===== src/rtl/simon_pkg.sv =====
// Shared types and helpers for the Simon game datapath.
// Used by the button front-end, the game FSM and the LED driver.
package simon_pkg;

  localparam int NUM_BTN   = 4;
  localparam int BTN_IDX_W = 2;

  typedef enum logic {
    IDLE = 1'b0,
    HELD = 1'b1
  } btn_state_t;

  // Maps a one-hot button vector to its index; non-one-hot inputs give 0.
  function automatic logic [BTN_IDX_W-1:0] onehot_to_idx(input logic [NUM_BTN-1:0] onehot);
    logic [BTN_IDX_W-1:0] idx;
    case (onehot)
      4'b0001: idx = 2'd0;
      4'b0010: idx = 2'd1;
      4'b0100: idx = 2'd2;
      4'b1000: idx = 2'd3;
      default: idx = 2'd0;
    endcase
    return idx;
  endfunction

  // True when two or more bits of the vector are set.
  function automatic logic is_multi(input logic [NUM_BTN-1:0] vec);
    return (vec & (vec - {{(NUM_BTN-1){1'b0}}, 1'b1})) != {NUM_BTN{1'b0}};
  endfunction

endpackage


===== src/rtl/debounce_bit.sv =====
// Two-flop synchroniser plus stable-count debouncer for one raw button bit.
// The debounced level only changes after DEBOUNCE_CYCLES consecutive mismatched cycles.
module debounce_bit #(
  parameter int DEBOUNCE_CYCLES = 1_000_000,
  parameter int CNT_W           = $clog2(DEBOUNCE_CYCLES + 1)
) (
  input  logic clk,
  input  logic reset,
  input  logic btn,
  output logic deb
);

  localparam logic [CNT_W-1:0] CNT_LAST = CNT_W'(DEBOUNCE_CYCLES - 1);

  logic             sync1_r;
  logic             sync2_r;
  logic             deb_r;
  logic [CNT_W-1:0] cnt_r;

  // Synchroniser chain and mismatch counter; the counter restarts on any agreeing cycle.
  always_ff @(posedge clk) begin
    if (reset) begin
      sync1_r <= 1'b0;
      sync2_r <= 1'b0;
      deb_r   <= 1'b0;
      cnt_r   <= {CNT_W{1'b0}};
    end else begin
      sync1_r <= btn;
      sync2_r <= sync1_r;
      if (sync2_r == deb_r) begin
        cnt_r <= {CNT_W{1'b0}};
      end else if (cnt_r == CNT_LAST) begin
        deb_r <= ~deb_r;
        cnt_r <= {CNT_W{1'b0}};
      end else begin
        cnt_r <= cnt_r + CNT_W'(1);
      end
    end
  end

  assign deb = deb_r;

endmodule


===== src/rtl/btn_input.sv =====
// Simon button front-end: debounces four buttons and emits one press event per
// physical press, or a multi_err pulse when several buttons debounce together.
module btn_input
  import simon_pkg::*;
#(
  parameter int DEBOUNCE_CYCLES = 1_000_000,
  parameter int CNT_W           = $clog2(DEBOUNCE_CYCLES + 1)
) (
  input  logic                 clk,
  input  logic                 reset,
  input  logic [NUM_BTN-1:0]   btn,
  input  logic                 accept_en,
  output logic                 press_valid,
  output logic [BTN_IDX_W-1:0] press_val,
  output logic                 multi_err,
  output logic [NUM_BTN-1:0]   btn_level
);

  logic [NUM_BTN-1:0]   deb_s;
  btn_state_t           state_r;
  btn_state_t           state_nxt_s;
  logic                 press_valid_r;
  logic                 press_valid_nxt_s;
  logic [BTN_IDX_W-1:0] press_val_r;
  logic [BTN_IDX_W-1:0] press_val_nxt_s;
  logic                 multi_err_r;
  logic                 multi_err_nxt_s;
  logic [NUM_BTN-1:0]   btn_level_r;

  for (genvar i = 0; i < NUM_BTN; i++) begin : g_deb
    debounce_bit #(
      .DEBOUNCE_CYCLES(DEBOUNCE_CYCLES),
      .CNT_W          (CNT_W)
    ) u_debounce_bit (
      .clk  (clk),
      .reset(reset),
      .btn  (btn[i]),
      .deb  (deb_s[i])
    );
  end

  // Press FSM: only the first debounced activity after an all-released state counts.
  always_comb begin
    state_nxt_s       = state_r;
    press_valid_nxt_s = 1'b0;
    press_val_nxt_s   = press_val_r;
    multi_err_nxt_s   = 1'b0;
    case (state_r)
      IDLE: begin
        if (deb_s == {NUM_BTN{1'b0}}) begin
          state_nxt_s = IDLE;
        end else begin
          state_nxt_s = HELD;
          if (is_multi(deb_s)) begin
            multi_err_nxt_s = 1'b1;
          end else if (accept_en) begin
            press_valid_nxt_s = 1'b1;
            press_val_nxt_s   = onehot_to_idx(deb_s);
          end else begin
            press_valid_nxt_s = 1'b0;
          end
        end
      end
      HELD: begin
        if (deb_s == {NUM_BTN{1'b0}}) begin
          state_nxt_s = IDLE;
        end else begin
          state_nxt_s = HELD;
        end
      end
      default: begin
        state_nxt_s = IDLE;
      end
    endcase
  end

  // State and registered outputs; btn_level shares the output stage so it lines up with events.
  always_ff @(posedge clk) begin
    if (reset) begin
      state_r       <= IDLE;
      press_valid_r <= 1'b0;
      press_val_r   <= {BTN_IDX_W{1'b0}};
      multi_err_r   <= 1'b0;
      btn_level_r   <= {NUM_BTN{1'b0}};
    end else begin
      state_r       <= state_nxt_s;
      press_valid_r <= press_valid_nxt_s;
      press_val_r   <= press_val_nxt_s;
      multi_err_r   <= multi_err_nxt_s;
      btn_level_r   <= deb_s;
    end
  end

  assign press_valid = press_valid_r;
  assign press_val   = press_val_r;
  assign multi_err   = multi_err_r;
  assign btn_level   = btn_level_r;

endmodule


===== config.mk =====
export PLATFORM = asap7
export DESIGN_NAME = btn_input
export DESIGN_NICKNAME = d
export VERILOG_FILES = /design/src/rtl/simon_pkg.sv /design/src/rtl/debounce_bit.sv /design/src/rtl/btn_input.sv
export SDC_FILE = /design/constraint.sdc
export NUM_CORES = 1
export LEC_CHECK = 0
export BUFFER_PORTS_ARGS = -buffer_cell BUFx2_ASAP7_75t_R
export CORE_MARGIN = 1.2
export CORE_UTILIZATION = 61
export CORNER = BC
export DETAILED_ROUTE_END_ITERATION = 8
export GPL_TIMING_DRIVEN = 0
export HOLD_SLACK_MARGIN = 8.0
export MAX_ROUTING_LAYER = M5
export PLACE_DENSITY = 0.81
export SYNTH_ARGS = -nofsm -noshare
export SYNTH_HDL_FRONTEND = slang
export SYNTH_SLANG_ARGS = --single-unit
export TNS_END_PERCENT = 50

===== constraint.sdc =====
# times in ps, capacitances in fF
create_clock -name clk -period 290 [get_ports clk]
set_clock_uncertainty 5 [all_clocks]
set_input_delay 0 -clock clk [delete_from_list [all_inputs] [get_ports clk]]
set_output_delay 0 -clock clk [all_outputs]
set_load 3 [all_outputs]

[Word-level counts from Yosys, hierarchy flattened]
Cells that the tools add are included.
Storage, ports and cells
  flip-flop bits (word level): 101
  logic and storage cells: 66
Cells by class
  add/subtract/negate cells: 5
  equal/unequal tests: 11
  muxes and demuxes: 4
  bitwise logic cells: 12
  reduce and logical (&&, ||, !) cells: 13
Operators by type and width (number)
  20-bit by 1-bit adder with 20-bit output (second input constant): 4
  20-bit == test (second input constant): 4
  3-bit OR reduction: 5
  1-bit NOT: 11
  2-bit AND reduction: 4
  2-bit one-hot mux with 3 select lines: 1
  4-bit AND: 1
  1-bit == test: 4
  4-bit by 2-bit == test with 1-bit output (second input constant): 1
  4-bit by 3-bit == test with 1-bit output (second input constant): 1
  4-bit == test (second input constant): 1
  4-bit zero test: 1
  4-bit AND reduction: 1
  4-bit nonzero test: 1
  4-bit OR reduction: 1
  4-bit by 1-bit subtractor with 4-bit output (second input constant): 1
  1-bit 2-to-1 mux: 3

[Logic depth before layout (Yosys ltp)]
Gate-level depths: netlist of the first run.
  depth in word-level cells: 5
  mapped depth: 6

[By module]
From an unflattened synthesis of the first run, not the netlist that was laid out.
Second synthesis, totals
  cells, all modules: 490
  area total of the unflattened synthesis: 74.897 µm²
Modules (own cells, without submodules)
  debounce_bit: instances 4, cells each 111, area an instance 17.161 µm², sequential area each 6.707 µm²
  btn_input: instances 1, cells each 46, area an instance 6.255 µm², sequential area each 2.624 µm²

[Worst setup path after synthesis of the first run]
Ideal clock, no wire load.
  path kind: reg2reg
  start: reg g_deb[0].u_debounce_bit.cnt_r[0]
  end: reg g_deb[0].u_debounce_bit.cnt_r[18]
  library setup time: 15.0 ps
  arrival: 205.8 ps
  data required time: 270.0 ps
  path slack: 64.2 ps
  stages on the path, launching flop included: 6
  path buffers: 0
  period minus slack after synthesis: 225.8 ps
  path through: DFFHQNx1 OR5x1 OR4x1 OR3x1 XOR2x2 AND2x2
On the way
  word-level cells in the longest chain between the ends: 2
  elaborated cells between the ends (all ways): 3
RTL lines
  start: declaration: line debounce_bit.sv:18  | logic [CNT_W-1:0] cnt_r;
  start signal: assignment: line debounce_bit.sv:26  | cnt_r <= {CNT_W{1'b0}};
  start signal: assignment: line debounce_bit.sv:31  | cnt_r <= {CNT_W{1'b0}};
  start signal: assignment: line debounce_bit.sv:34  | cnt_r <= {CNT_W{1'b0}};
  branches (longest 2 deep; another with 20-bit by 1-bit adder with 20-bit output)
Several ways; the timed one is not identified.
A chain may end at the register's enable or synchronous reset.

[Worst setup path after layout of the first run]
  start: reg g_deb[0].u_debounce_bit.cnt_r[1]
  end: reg g_deb[0].u_debounce_bit.cnt_r[18]
Same word-level chain as after synthesis.

==> results.rst, run 1 <==
.. list-table::
   :header-rows: 1

   * - Metric
     - Value
   * - Placement Cell Area
     - 65.4 µm²
   * - Slowest stage delay, CP
     - 50 ps
   * - Worst Path Max Fanout
     - 8
   * - Root buf cell
     - BUFx2_ASAP7_75t_R
   * - Initial standard-cell utilization of the core
     - 0.638
   * - Die extent in y
     - 12.5 µm
   * - Part of the Yosys area used for sequential elements
     - 0.473
   * - Count of yosys warnings during synthesis
     - 1
   * - Via count
     - about 3800
   * - Number of placement rows
     - 36
   * - Global-route wire length before repair
     - 1550 µm
   * - Antenna Diode Count
     - 0
   * - Setup repair after global routing missed its margin
     - no
   * - Num ports
     - 15
   * - Overall fraction of global-route tracks in use
     - 0.0980
   * - Most common cell after layout, fill and taps aside
     - DFFHQNx1_ASAP7_75t_R
   * - Routed length on M4
     - roughly 50 µm
   * - Worst slack, placed
     - around 52 ps
   * - Drt initial violations
     - 56
   * - Number of buffers created by CTS
     - 9
   * - Ys async rst share
     - 0
   * - Final cell area excluding filler cells
     - 68.5 µm²
   * - Hold WS
     - 10.8 ps
   * - M3 wire length
     - ~460 µm
   * - Cell Pwr Density
     - 11500 nW/µm²
   * - Worst setup path class
     - flop to flop
   * - Max-cap violation count
     - 0
   * - Clock tree from TritonCTS
     - built
   * - Number of cell instances on the worst register-to-register path
     - 5
   * - Mean instance size in the synthesized netlist
     - 0.139 µm²
   * - Number of cells upsized or downsized after cts
     - 0
   * - Worst Hold End
     - press_val[0]
   * - Delay-heaviest family, CP
     - simple AND/OR/NAND/NOR gates
   * - Static leakage
     - 41.2 nW
   * - Wirelength per Cell
     - 1.57 µm
   * - Run status
     - complete, no violations
   * - Number of global-route vias before repair
     - 3698
   * - Final number of hold-violating endpoints
     - 0
   * - Crit-path cells
     - OR5x1 -> OR4x1 -> OR3x1 -> XOR2x2 -> AND2x2
   * - Highest attainable clock frequency
     - 4190 MHz
   * - Largest buffer count on any clock path
     - 2
   * - Master of the slowest instance on the critical path
     - DFFHQNx1_ASAP7_75t_R
   * - Buffers and inverters on the worst path
     - 0
   * - Worst min-delay path category
     - primary input to flop
   * - Post-synth top flop
     - DFFHQNx1_ASAP7_75t_R
   * - Clock period minus final worst setup slack
     - 239 ps
   * - Cells after synthesis
     - 449
   * - Synthesized flop and latch total
     - 101
   * - Worst flop-to-flop path endpoint
     - g_deb[0].u_debounce_bit.cnt_r[18]
   * - Mapped cell area
     - approximately 62 µm²
   * - Signal arrival time at the worst endpoint
     - 277 ps
   * - Netlist cell types
     - 25
   * - Worst relative slew slack
     - 0.862
   * - Number of sinks on the clock net
     - roughly 100
   * - Startpoint of the most critical hold path
     - accept_en
   * - Die X-Extent
     - about 13 µm
   * - Reg-to-reg critical path startpoint
     - g_deb[0].u_debounce_bit.cnt_r[1]
   * - Largest vdd supply drop
     - 0.00522 V
   * - Critical Path Source Type
     - flop
   * - Detailed Route WL
     - 901 µm
   * - Die footprint
     - 156 µm²
   * - Final Max Tran Viols
     - 0
   * - Clock slew seen by the registers of the worst setup and hold paths
     - 33 ps
   * - Commonest cells after routing, fill and taps aside
     - DFFHQNx1_ASAP7_75t_R, BUFx2_ASAP7_75t_R, AND3x1_ASAP7_75t_R
   * - Overflow left after global routing
     - 0
   * - First drt pass iteration count
     - 4
   * - Setup TNS after final layout
     - 0 ps
   * - Worst endpoint required time
     - between 300 and 400 ps
   * - Crit path setup slack, layout
     - 51.4 ps
   * - Final count of negative-setup-slack endpoints
     - 0
   * - Residual DRC count
     - 0
   * - Count of input and output buffers
     - 14
   * - Number of stages on the worst hold path
     - 7
   * - Tightest Pin Transition
     - 44.0 ps
   * - CTS H-tree depth
     - 3
   * - Latest clock arrival within the worst-skew pair
     - ~51 ps
   * - Setup crit end kind
     - flop
   * - Maximum number of pins on one net before global-route repair
     - 15
   * - Core area
     - 97.6 µm²
   * - Routed Antenna Nets
     - 0
   * - Final HPWL DP
     - 628 µm
   * - Routability-driven placement congestion ratio
     - 0.555
   * - Flop2flop setup slack
     - 51 ps
   * - Layout fillers
     - 506
   * - Number of nets in the final layout
     - approximately 500
   * - Final critical-path share of the clock period
     - 0.823
   * - Fraction of final layout cells sized beyond drive strength 1
     - 0.300
   * - Via count normalized by instance count
     - 6.65
   * - Synthesized net count
     - about 460
   * - M2 routed wirelength after detailed routing
     - 378 µm
   * - Area Overhead vs Synth
     - 9.90%
[cell type report]
cell class                      count  area [µm²]  area share
Tap cell                           72        2.10      0.0307
Buffer                             14        1.11      0.0162
Sequential cell                   101        29.5       0.430
Timing Repair Buffer               40        2.92      0.0426
Clock buffer                       13        1.08      0.0158
Multi-Input combinational cell    305        30.5       0.445
Inverter                           29        1.27      0.0185
Clock inverter                      1      0.0729     0.00106
[cells in the mapped netlist, drive strengths merged, types with 5 or more instances]
cell type / count / area [µm²]
DFFHQN: 101 / 29.5
AND3: 60 / 5.26
NAND2: 47 / 4.11
OR3: 34 / 2.97
AND2: 30 / 2.62
INV: 29 / 1.27
XOR2: 19 / 3.05
OAI21: 18 / 2.10
OR4: 18 / 1.84
OR2: 17 / 1.49
BUF: 14 / 1.11
NOR2: 14 / 1.22
OR5: 9 / 1.05
AND4: 8 / 0.816
AO21: 7 / 0.612
XNOR2: 7 / 1.12
OA211: 5 / 0.583
[how the worst max path moves through the flow]
stage	cells past startpoint	from	endpoint
6_report	5	g_deb[0].u_debounce_bit.cnt_r[1]	g_deb[0].u_debounce_bit.cnt_r[18]
3_5_place_dp	5	g_deb[0].u_debounce_bit.cnt_r[0]	g_deb[0].u_debounce_bit.cnt_r[18]
2_1_floorplan	5	g_deb[0].u_debounce_bit.cnt_r[0]	g_deb[0].u_debounce_bit.cnt_r[18]
5_1_grt	5	g_deb[0].u_debounce_bit.cnt_r[1]	g_deb[0].u_debounce_bit.cnt_r[18]
4_1_cts	5	g_deb[0].u_debounce_bit.cnt_r[1]	g_deb[0].u_debounce_bit.cnt_r[18]
3_3_place_gp	5	g_deb[0].u_debounce_bit.cnt_r[0]	g_deb[0].u_debounce_bit.cnt_r[18]
[layer usage]
layer	vias to the layer above	track usage	part of all wire
M7	-	-	0
M6	0	-	0
M5	0	0.0174	0.016
M4	23	0.0303	0.055
M3	110	0.158	0.51
M2	2055	0.160	0.42
M1	1633	-	-
[registers in the layout, indices dropped and copies added (netlist names)]
register	count
g_deb.u_debounce_bit.deb	4
btn_level	4
multi_err	1
press_valid	1
g_deb.u_debounce_bit.cnt_r	80
press_val	2
g_deb.u_debounce_bit.sync1_r	4
g_deb.u_debounce_bit.sync2_r	4
state_r	1
[report_power, final]
part	internal, W	switching [W]
registers	0.000524	0.00000216
logic	0.0000137	0.0000110
clock network	0.0000728	0.000164
[cells by family (layout without fill, tap and decap cells)]
group / Yosys count / after routing / share of synthesized area
simple gates: 243 / 243 / 0.357
flops: 101 / 101 / 0.473
compound gates: 36 / 36 / 0.0650
xor+xnor: 26 / 26 / 0.0669
buf+inv: 43 / 97 / 0.0381
[stage by stage]
step	total power, W	cells	util
after floorplan	0.000559	449	-
after global placement	0.000563	535	0.670
after CTS	0.000790	575	0.701
after global routing	0.000804	575	0.701
after detailed placement	0.000564	535	0.670
final	0.000788	575	0.701
[repair_timing]
item	4_1_cts	5_1_grt
endpoints found under the hold margin	76	0
setup buffers	0	0
hold buffers	26	0
[tightest hold or removal path: stages]
cell                 delay [ps]
BUFx2_ASAP7_75t_R            10
BUFx2_ASAP7_75t_R            12
BUFx2_ASAP7_75t_R            13
NAND2x1_ASAP7_75t_R          13
AO21x1_ASAP7_75t_R           16
OR4x1_ASAP7_75t_R            11
INVx1_ASAP7_75t_R             5
Power figures use the tool's default switching activity.
==> run 2: changes to the inputs <==
--- a/config.mk
+++ b/config.mk
@@ -7,13 +7,13 @@
 export LEC_CHECK = 0
 export BUFFER_PORTS_ARGS = -buffer_cell BUFx2_ASAP7_75t_R
 export CORE_MARGIN = 1.2
-export CORE_UTILIZATION = 61
+export CORE_UTILIZATION = 55
 export CORNER = BC
 export DETAILED_ROUTE_END_ITERATION = 8
 export GPL_TIMING_DRIVEN = 0
 export HOLD_SLACK_MARGIN = 8.0
 export MAX_ROUTING_LAYER = M5
-export PLACE_DENSITY = 0.81
+export PLACE_DENSITY = 0.77
 export SYNTH_ARGS = -nofsm -noshare
 export SYNTH_HDL_FRONTEND = slang
 export SYNTH_SLANG_ARGS = --single-unit
==> constraint.sdc (replaced) <==
# times in ps, capacitances in fF
create_clock -name clk -period 200 [get_ports clk]
set_clock_uncertainty 5 [all_clocks]
set_input_delay 0 -clock clk [delete_from_list [all_inputs] [get_ports clk]]
set_output_delay 0 -clock clk [all_outputs]
set_load 3 [all_outputs]
==> results.rst, run 2 (synthesized netlist as in run 1, its figures left out) <==
.. list-table::
   :header-rows: 1

   * - Metric
     - Value
   * - Buffers and inverters on the worst path
     - 1
   * - Clock tree from TritonCTS
     - built
   * - Num ports
     - 15
   * - Die X-Extent
     - 13.0 µm
   * - Delay-heaviest family, CP
     - simple AND/OR/NAND/NOR gates
   * - First drt pass iteration count
     - 4
   * - Antenna Diode Count
     - 0
   * - Residual DRC count
     - 0
   * - Setup repair after global routing missed its margin
     - yes
   * - Latest clock arrival within the worst-skew pair
     - between 50 and 60 ps
   * - GRT M4 Usage
     - 0.0277
   * - Number of sinks on the clock net
     - 101
   * - Die footprint
     - 170 µm²
   * - Clock slew seen by the registers of the worst setup and hold paths
     - roughly 33 ps
   * - Violated checks
     - negative setup slack
   * - Number of nets in the final layout
     - 562
   * - Routability-driven placement congestion ratio
     - 0.574
   * - Worst Hold End
     - press_val[1]
   * - Number of stages on the worst hold path
     - 7
   * - Routed Antenna Nets
     - 0
   * - Worst setup path class
     - flop to flop
   * - Via count normalized by instance count
     - 6.53
   * - Crit path setup slack, layout
     - -7.87 ps
   * - Detailed Route WL
     - 996 µm
   * - Number of global-route vias before repair
     - 3957
   * - Root buf cell
     - BUFx2_ASAP7_75t_R
   * - Static leakage
     - roughly 52 nW
   * - Worst min-delay path category
     - primary input to flop
   * - Signal arrival time at the worst endpoint
     - 247 ps
   * - Core area
     - 109 µm²
   * - Max-cap violation count
     - 0
   * - Largest vdd supply drop
     - roughly 0.013 V
   * - Largest Register
     - g_deb.u_debounce_bit.cnt_r
   * - Drt initial violations
     - roughly 100
   * - Run status
     - finished with violations
   * - Crit-path cells
     - OR5x1 -> OR4x1 -> BUFx6f -> OR3x1 -> XOR2x2 -> AND2x2
   * - Top Usage Layer GRT
     - M2
   * - Commonest cells after routing, fill and taps aside
     - DFFHQNx1_ASAP7_75t_R, AND3x1_ASAP7_75t_R, BUFx2_ASAP7_75t_R
   * - Fraction of final layout cells sized beyond drive strength 1
     - 0.395
   * - CTS H-tree depth
     - 3
   * - Final count of negative-setup-slack endpoints
     - 20
   * - Worst endpoint required time
     - between 200 and 250 ps
   * - Final Max Tran Viols
     - 0
   * - Global-route wire length before repair
     - 1660 µm
   * - Final number of hold-violating endpoints
     - 0
   * - Count of input and output buffers
     - 14
   * - Tightest Pin Transition
     - between 40 and 50 ps
   * - Tot Pwr
     - 0.00122 W
   * - Number of placement rows
     - 38
   * - Number of cell instances on the worst register-to-register path
     - 6
   * - Initial standard-cell utilization of the core
     - 0.574
   * - M3 usage
     - 0.152
   * - Overall fraction of global-route tracks in use
     - 0.0962
   * - Area Overhead vs Synth
     - 20.9%
   * - Wirelength per Cell
     - between 1.5 and 2 µm
   * - Final critical-path share of the clock period
     - 1.04
   * - Cell Pwr Density
     - between 15000 and 20000 nW/µm²
   * - Overflow left after global routing
     - 0
   * - Critical Path Source Type
     - flop
   * - Die extent in y
     - 13.0 µm
   * - Hold WS
     - 11.0 ps
   * - Number of buffers created by CTS
     - 9
   * - Worst Path Max Fanout
     - 5
   * - Master of the slowest instance on the critical path
     - DFFHQNx1_ASAP7_75t_R
   * - Worst flop-to-flop path endpoint
     - g_deb[2].u_debounce_bit.cnt_r[15]
   * - Maximum number of pins on one net before global-route repair
     - 15
   * - M2 GRT Util
     - 0.160
   * - Most common cell after layout, fill and taps aside
     - DFFHQNx1_ASAP7_75t_R
   * - Startpoint of the most critical hold path
     - accept_en
   * - Number of flip-flops in the largest register
     - 80
   * - Slowest stage delay, CP
     - 47 ps
   * - Final HPWL DP
     - 623 µm
   * - Clock period minus final worst setup slack
     - just over 200 ps
   * - Reg-to-reg critical path startpoint
     - g_deb[2].u_debounce_bit.cnt_r[3]
   * - Setup crit end kind
     - flop
   * - Largest buffer count on any clock path
     - 2
   * - Highest attainable clock frequency
     - 4810 MHz
   * - Worst relative slew slack
     - 0.865
   * - Flop2flop setup slack
     - -8 ps
   * - Via count
     - 4134
run 2: what timing repair did:
action	in CTS	in global routing
pin swaps	29	27
hold buffers	27	0
setup buffers	35	19
gates resized for setup	14	11
hold endpoints to repair	83	0
endpoints found under the setup margin	71	59
run 2: layout make-up:
| class | count | area [µm²] |
|---|---|---|
| flip-flops and latches | 101 | 29.5 |
| inverters | 29 | 1.27 |
| well taps | 76 | 2.22 |
| plain buffers | 14 | 1.49 |
| multi-input cells | 305 | 31.2 |
| repair buffers | 95 | 8.12 |
| clock buffers | 13 | 1.52 |
| fillers | 521 | 33.2 |
run 2: worst max-delay path by stage:
stage                                          start                           endpoint  slack [ps]  cells past startpoint
finish              g_deb[2].u_debounce_bit.cnt_r[3]  g_deb[2].u_debounce_bit.cnt_r[15]          -8                      6
global route        g_deb[2].u_debounce_bit.cnt_r[4]  g_deb[2].u_debounce_bit.cnt_r[15]         -12                      6
CTS                 g_deb[2].u_debounce_bit.cnt_r[3]  g_deb[2].u_debounce_bit.cnt_r[15]         -10                      6
detailed placement  g_deb[0].u_debounce_bit.cnt_r[0]  g_deb[0].u_debounce_bit.cnt_r[18]         -33                      5
global placement    g_deb[0].u_debounce_bit.cnt_r[0]  g_deb[0].u_debounce_bit.cnt_r[18]         -31                      5
floorplan           g_deb[0].u_debounce_bit.cnt_r[0]  g_deb[0].u_debounce_bit.cnt_r[18]         -23                      5
run 2: per-layer routing:
| metal | wire, µm | part of all wire | up-vias |
|---|---|---|---|
| M1 | - | - | 1742 |
| M2 | 402 | 0.40 | 2251 |
| M3 | 519 | 0.52 | 120 |
| M4 | 53 | 0.053 | 21 |
| M5 | 21 | 0.021 | 0 |
| M6 | 0 | 0 | 0 |
| M7 | 0 | 0 | - |
run 2: tightest hold or removal path, stage by stage:
cell                 delay (ps)
BUFx2_ASAP7_75t_R            10
BUFx2_ASAP7_75t_R            12
BUFx2_ASAP7_75t_R            13
NAND2x1_ASAP7_75t_R          12
AO21x1_ASAP7_75t_R           15
OR5x1_ASAP7_75t_R            14
INVx1_ASAP7_75t_R             5
run 2: report_power, final:
| group | internal [W] | leakage, nW | switching, W | total, W |
|---|---|---|---|---|
| Clock | 0.000179 | 1.21 | 0.000239 | 0.000419 |
| Sequential | 0.000760 | 16.9 | 0.00000219 | 0.000762 |
| Combinational | 0.0000247 | 34.4 | 0.0000180 | 0.0000427 |
| Total | 0.000963 | 52.5 | 0.000260 | 0.00122 |
run 2: metrics by stage:
stage / instance area (µm²) / std cells / TNS [ps] / util / setup WS (ps)
3_3_place_gp: 66.0 / 539 / -890 / 0.608 / -31.5
6_report: 75.3 / 633 / -74.0 / 0.694 / -7.87
3_5_place_dp: 66.0 / 539 / -1028 / 0.608 / -32.7
2_1_floorplan: 62.8 / 449 / -318 / - / -23.3
5_1_grt: 75.3 / 633 / -205 / 0.694 / -11.5
4_1_cts: 73.2 / 614 / -86.6 / 0.674 / -9.59
==> run 3: changes to the inputs <==
--- a/config.mk
+++ b/config.mk
@@ -5,15 +5,17 @@
 export SDC_FILE = /design/constraint.sdc
 export NUM_CORES = 1
 export LEC_CHECK = 0
+export ABC_AREA = 1
 export BUFFER_PORTS_ARGS = -buffer_cell BUFx2_ASAP7_75t_R
 export CORE_MARGIN = 1.2
-export CORE_UTILIZATION = 55
+export CORE_UTILIZATION = 58
 export CORNER = BC
+export CTS_BUF_LIST = BUFx4_ASAP7_75t_R BUFx8_ASAP7_75t_R
 export DETAILED_ROUTE_END_ITERATION = 8
 export GPL_TIMING_DRIVEN = 0
 export HOLD_SLACK_MARGIN = 8.0
 export MAX_ROUTING_LAYER = M5
-export PLACE_DENSITY = 0.77
+export PLACE_DENSITY = 0.8
 export SYNTH_ARGS = -nofsm -noshare
 export SYNTH_HDL_FRONTEND = slang
 export SYNTH_SLANG_ARGS = --single-unit
==> results.rst, run 3 <==
.. list-table::
   :header-rows: 1

   * - Metric
     - Value
   * - Number of placement rows
     - 43
   * - Dominant cells by area after synthesis
     - DFFHQNx1_ASAP7_75t_R, NOR2x1_ASAP7_75t_R, NAND2x1_ASAP7_75t_R, XOR2x2_ASAP7_75t_R, AOI21x1_ASAP7_75t_R
   * - Fraction of final layout cells sized beyond drive strength 1
     - 0.267
   * - Post-Layout Cell Count
     - 795
   * - Via count
     - 4864
   * - Top post-synthesis cells by count
     - NOR2x1_ASAP7_75t_R, DFFHQNx1_ASAP7_75t_R, NAND2x1_ASAP7_75t_R
   * - Area fraction in compound gates after synthesis
     - 0.107
   * - Routability-driven placement congestion ratio
     - 0.553
   * - Number of global-route vias before repair
     - approximately 4800
   * - Overall fraction of global-route tracks in use
     - 0.0950
   * - Synthesized net count
     - between 600 and 700
   * - Via count normalized by instance count
     - 6.12
   * - Residual DRC count
     - 0
   * - M3 usage
     - 0.156
   * - Final cell area excluding filler cells
     - 91.5 µm²
   * - Setup repair after global routing missed its margin
     - yes
   * - Setup TNS after final layout
     - 0 ps
   * - Placed cell count
     - 745
   * - Number of nets in the final layout
     - approximately 710
   * - Final HPWL DP
     - 886 µm
   * - Static leakage
     - 55.2 nW
   * - Maximum number of pins on one net before global-route repair
     - 18
   * - Top Usage Layer GRT
     - M2
   * - Die extent in y
     - 14.4 µm
   * - Signal arrival time at the worst endpoint
     - roughly 230 ps
   * - Delay-heaviest family, CP
     - simple AND/OR/NAND/NOR gates
   * - Final count of negative-setup-slack endpoints
     - 0
   * - Wirelength per Cell
     - 1.46 µm
   * - Setup crit end kind
     - flop
   * - Count of yosys warnings during synthesis
     - 1
   * - Final number of hold-violating endpoints
     - 0
   * - Area Overhead vs Synth
     - 9.37%
   * - Antenna Diode Count
     - 0
   * - Critical Path Source Type
     - flop
   * - Drt initial violations
     - 67
   * - Netlist cell types
     - 29
   * - Core area
     - approximately 140 µm²
   * - Mean instance size in the synthesized netlist
     - approximately 0.13 µm²
   * - Parity-gate share of the synthesized area counting xor and xnor cells
     - 0.0767
   * - Final Max Tran Viols
     - 0
   * - Global-route wire length before repair
     - a little over 2000 µm
   * - Worst setup path class
     - flop to flop
   * - Worst Path Max Fanout
     - 6
   * - Buffers and inverters on the worst path
     - 0
   * - Latest clock arrival within the worst-skew pair
     - between 50 and 60 ps
   * - Run status
     - complete, no violations
   * - Count of input and output buffers
     - 14
   * - GRT M4 Usage
     - 0.0240
   * - Mapped cell area
     - approximately 84 µm²
   * - Final critical-path share of the clock period
     - 0.963
   * - Clock tree from TritonCTS
     - built
   * - Worst relative slew slack
     - 0.749
   * - Post-synth top flop
     - DFFHQNx1_ASAP7_75t_R
   * - Routed Antenna Nets
     - 0
   * - Most common cell type on the critical path
     - NOR2x1_ASAP7_75t_R
   * - Most common cell after layout, fill and taps aside
     - NOR2x1_ASAP7_75t_R
   * - Commonest cells after routing, fill and taps aside
     - NOR2x1_ASAP7_75t_R, DFFHQNx1_ASAP7_75t_R, NAND2x1_ASAP7_75t_R
   * - Combinational family with the most area after synthesis
     - simple AND/OR/NAND/NOR gates
   * - Max-cap violation count
     - 0
   * - Cell Pwr Density
     - 13500 nW/µm²
   * - Die X-Extent
     - 14.4 µm
   * - Die footprint
     - between 200 and 250 µm²
   * - Root buf cell
     - BUFx4_ASAP7_75t_R
   * - Number of flip-flops in the largest register
     - 80
   * - Synthesized-area fraction occupied by and/or/nand/nor cells
     - 0.401
   * - Synthesized flop and latch total
     - 101
   * - Master of the slowest instance on the critical path
     - DFFHQNx1_ASAP7_75t_R
   * - Ys async rst share
     - 0
   * - Detailed Route WL
     - approximately 1200 µm
   * - Num ports
     - 15
   * - First drt pass iteration count
     - 4
   * - Clock period minus final worst setup slack
     - 193 ps
   * - Number of sinks on the clock net
     - 101
   * - Largest vdd supply drop
     - 0.00515 V
   * - Number of buffers created by CTS
     - 9
   * - Most frequently used cell type in the post-synthesis netlist
     - NOR2x1_ASAP7_75t_R
   * - Part of the Yosys area used for sequential elements
     - 0.352
   * - Clock slew seen by the registers of the worst setup and hold paths
     - 23 ps
   * - Fraction of post-synthesis cell area in the top cell type by area
     - 0.352
   * - CTS H-tree depth
     - 3
   * - Initial standard-cell utilization of the core
     - 0.604
   * - Tightest Pin Transition
     - 80.3 ps
   * - M2 GRT Util
     - 0.157
   * - Overflow left after global routing
     - 0
   * - Top cell type by total area after synthesis
     - DFFHQNx1_ASAP7_75t_R
   * - Slowest stage delay, CP
     - 49 ps
   * - Post-synthesis adder-cell area fraction
     - 0
   * - Highest attainable clock frequency
     - 5190 MHz
   * - Crit-path cells
     - NOR2x1 -> NAND2x1 -> NOR3x1 -> XOR2x2 -> NOR2x1
   * - Cells after synthesis
     - 645
   * - Worst min-delay path category
     - primary input to flop
   * - Placement Cell Area
     - 87.2 µm²
   * - Largest buffer count on any clock path
     - 2
   * - Worst endpoint required time
     - 238 ps
   * - Largest Register
     - g_deb.u_debounce_bit.cnt_r
==> run 3: metrics by stage <==
step | worst slack, ps | power [W] | hold slack, ps | util
floorplan | 15.1 | 0.000820 | -7.61 | -
CTS | 0.773 | 0.00125 | 9.86 | 0.657
detailed placement | -0.0887 | 0.000826 | 8.85 | 0.629
global route | -0.410 | 0.00127 | 11.2 | 0.661
global placement | 4.20 | 0.000825 | 8.95 | 0.629
finish | 7.45 | 0.00124 | 14.3 | 0.661
==> run 3: kinds of logic (layout without fill, tap and decap cells) <==
family	Yosys count	after routing
AND/OR/NAND/NOR	337	337
flip-flops	101	101
buffers and inverters	84	148
AO/OA/AOI/OAI	83	83
XOR/XNOR	40	40
==> run 3: final cells by class <==
type	instances	area [µm²]
plain buffers	20	2.48
clock buffers	10	1.09
clock inverters	6	0.569
fillers	723	47.0
inverters	64	2.84
multi-input cells	460	48.9
flip-flops and latches	101	29.5
well taps	86	2.51
repair buffers	48	3.57
==> run 3: worst paths after layout <==
path | from | end | slack, ps | cells past startpoint
worst max-delay path | g_deb[0].u_debounce_bit.cnt_r[4] | g_deb[0].u_debounce_bit.cnt_r[8] | 7 | 5
worst min-delay path | btn[0] | g_deb[0].u_debounce_bit.sync1_r | 14 | 7
worst max register to register | g_deb[0].u_debounce_bit.cnt_r[4] | g_deb[0].u_debounce_bit.cnt_r[8] | 7 | 5
worst min register to register | g_deb[0].u_debounce_bit.sync1_r | g_deb[0].u_debounce_bit.sync2_r | 26 | 1
==> run 3: per-layer routing <==
layer | share of wire | wire [µm]
M2 | 0.42 | 494
M3 | 0.52 | 604
M4 | 0.043 | 50
M5 | 0.013 | 15
M6 | 0 | 0
M7 | 0 | 0
==> run 3: repair_timing <==
action,4_1_cts,5_1_grt
resized for setup,0,7
hold buffers,29,0
setup buffers,0,5
endpoints found under the hold margin,34,0
endpoints found under the setup margin,0,25
==> run 3: worst min-delay path, stage by stage <==
cell and delay, ps:
BUFx2_ASAP7_75t_R 10, BUFx2_ASAP7_75t_R 12, BUFx2_ASAP7_75t_R 12, BUFx2_ASAP7_75t_R 12, BUFx2_ASAP7_75t_R 12, AND2x2_ASAP7_75t_R 12, BUFx2_ASAP7_75t_R 12
==> run 3: power breakdown <==
part | switching (W) | total, W | internal [W]
Sequential | 0.00000255 | 0.000761 | 0.000758
Clock | 0.000281 | 0.000433 | 0.000153
Combinational | 0.0000215 | 0.0000451 | 0.0000236
Total | 0.000305 | 0.00124 | 0.000934
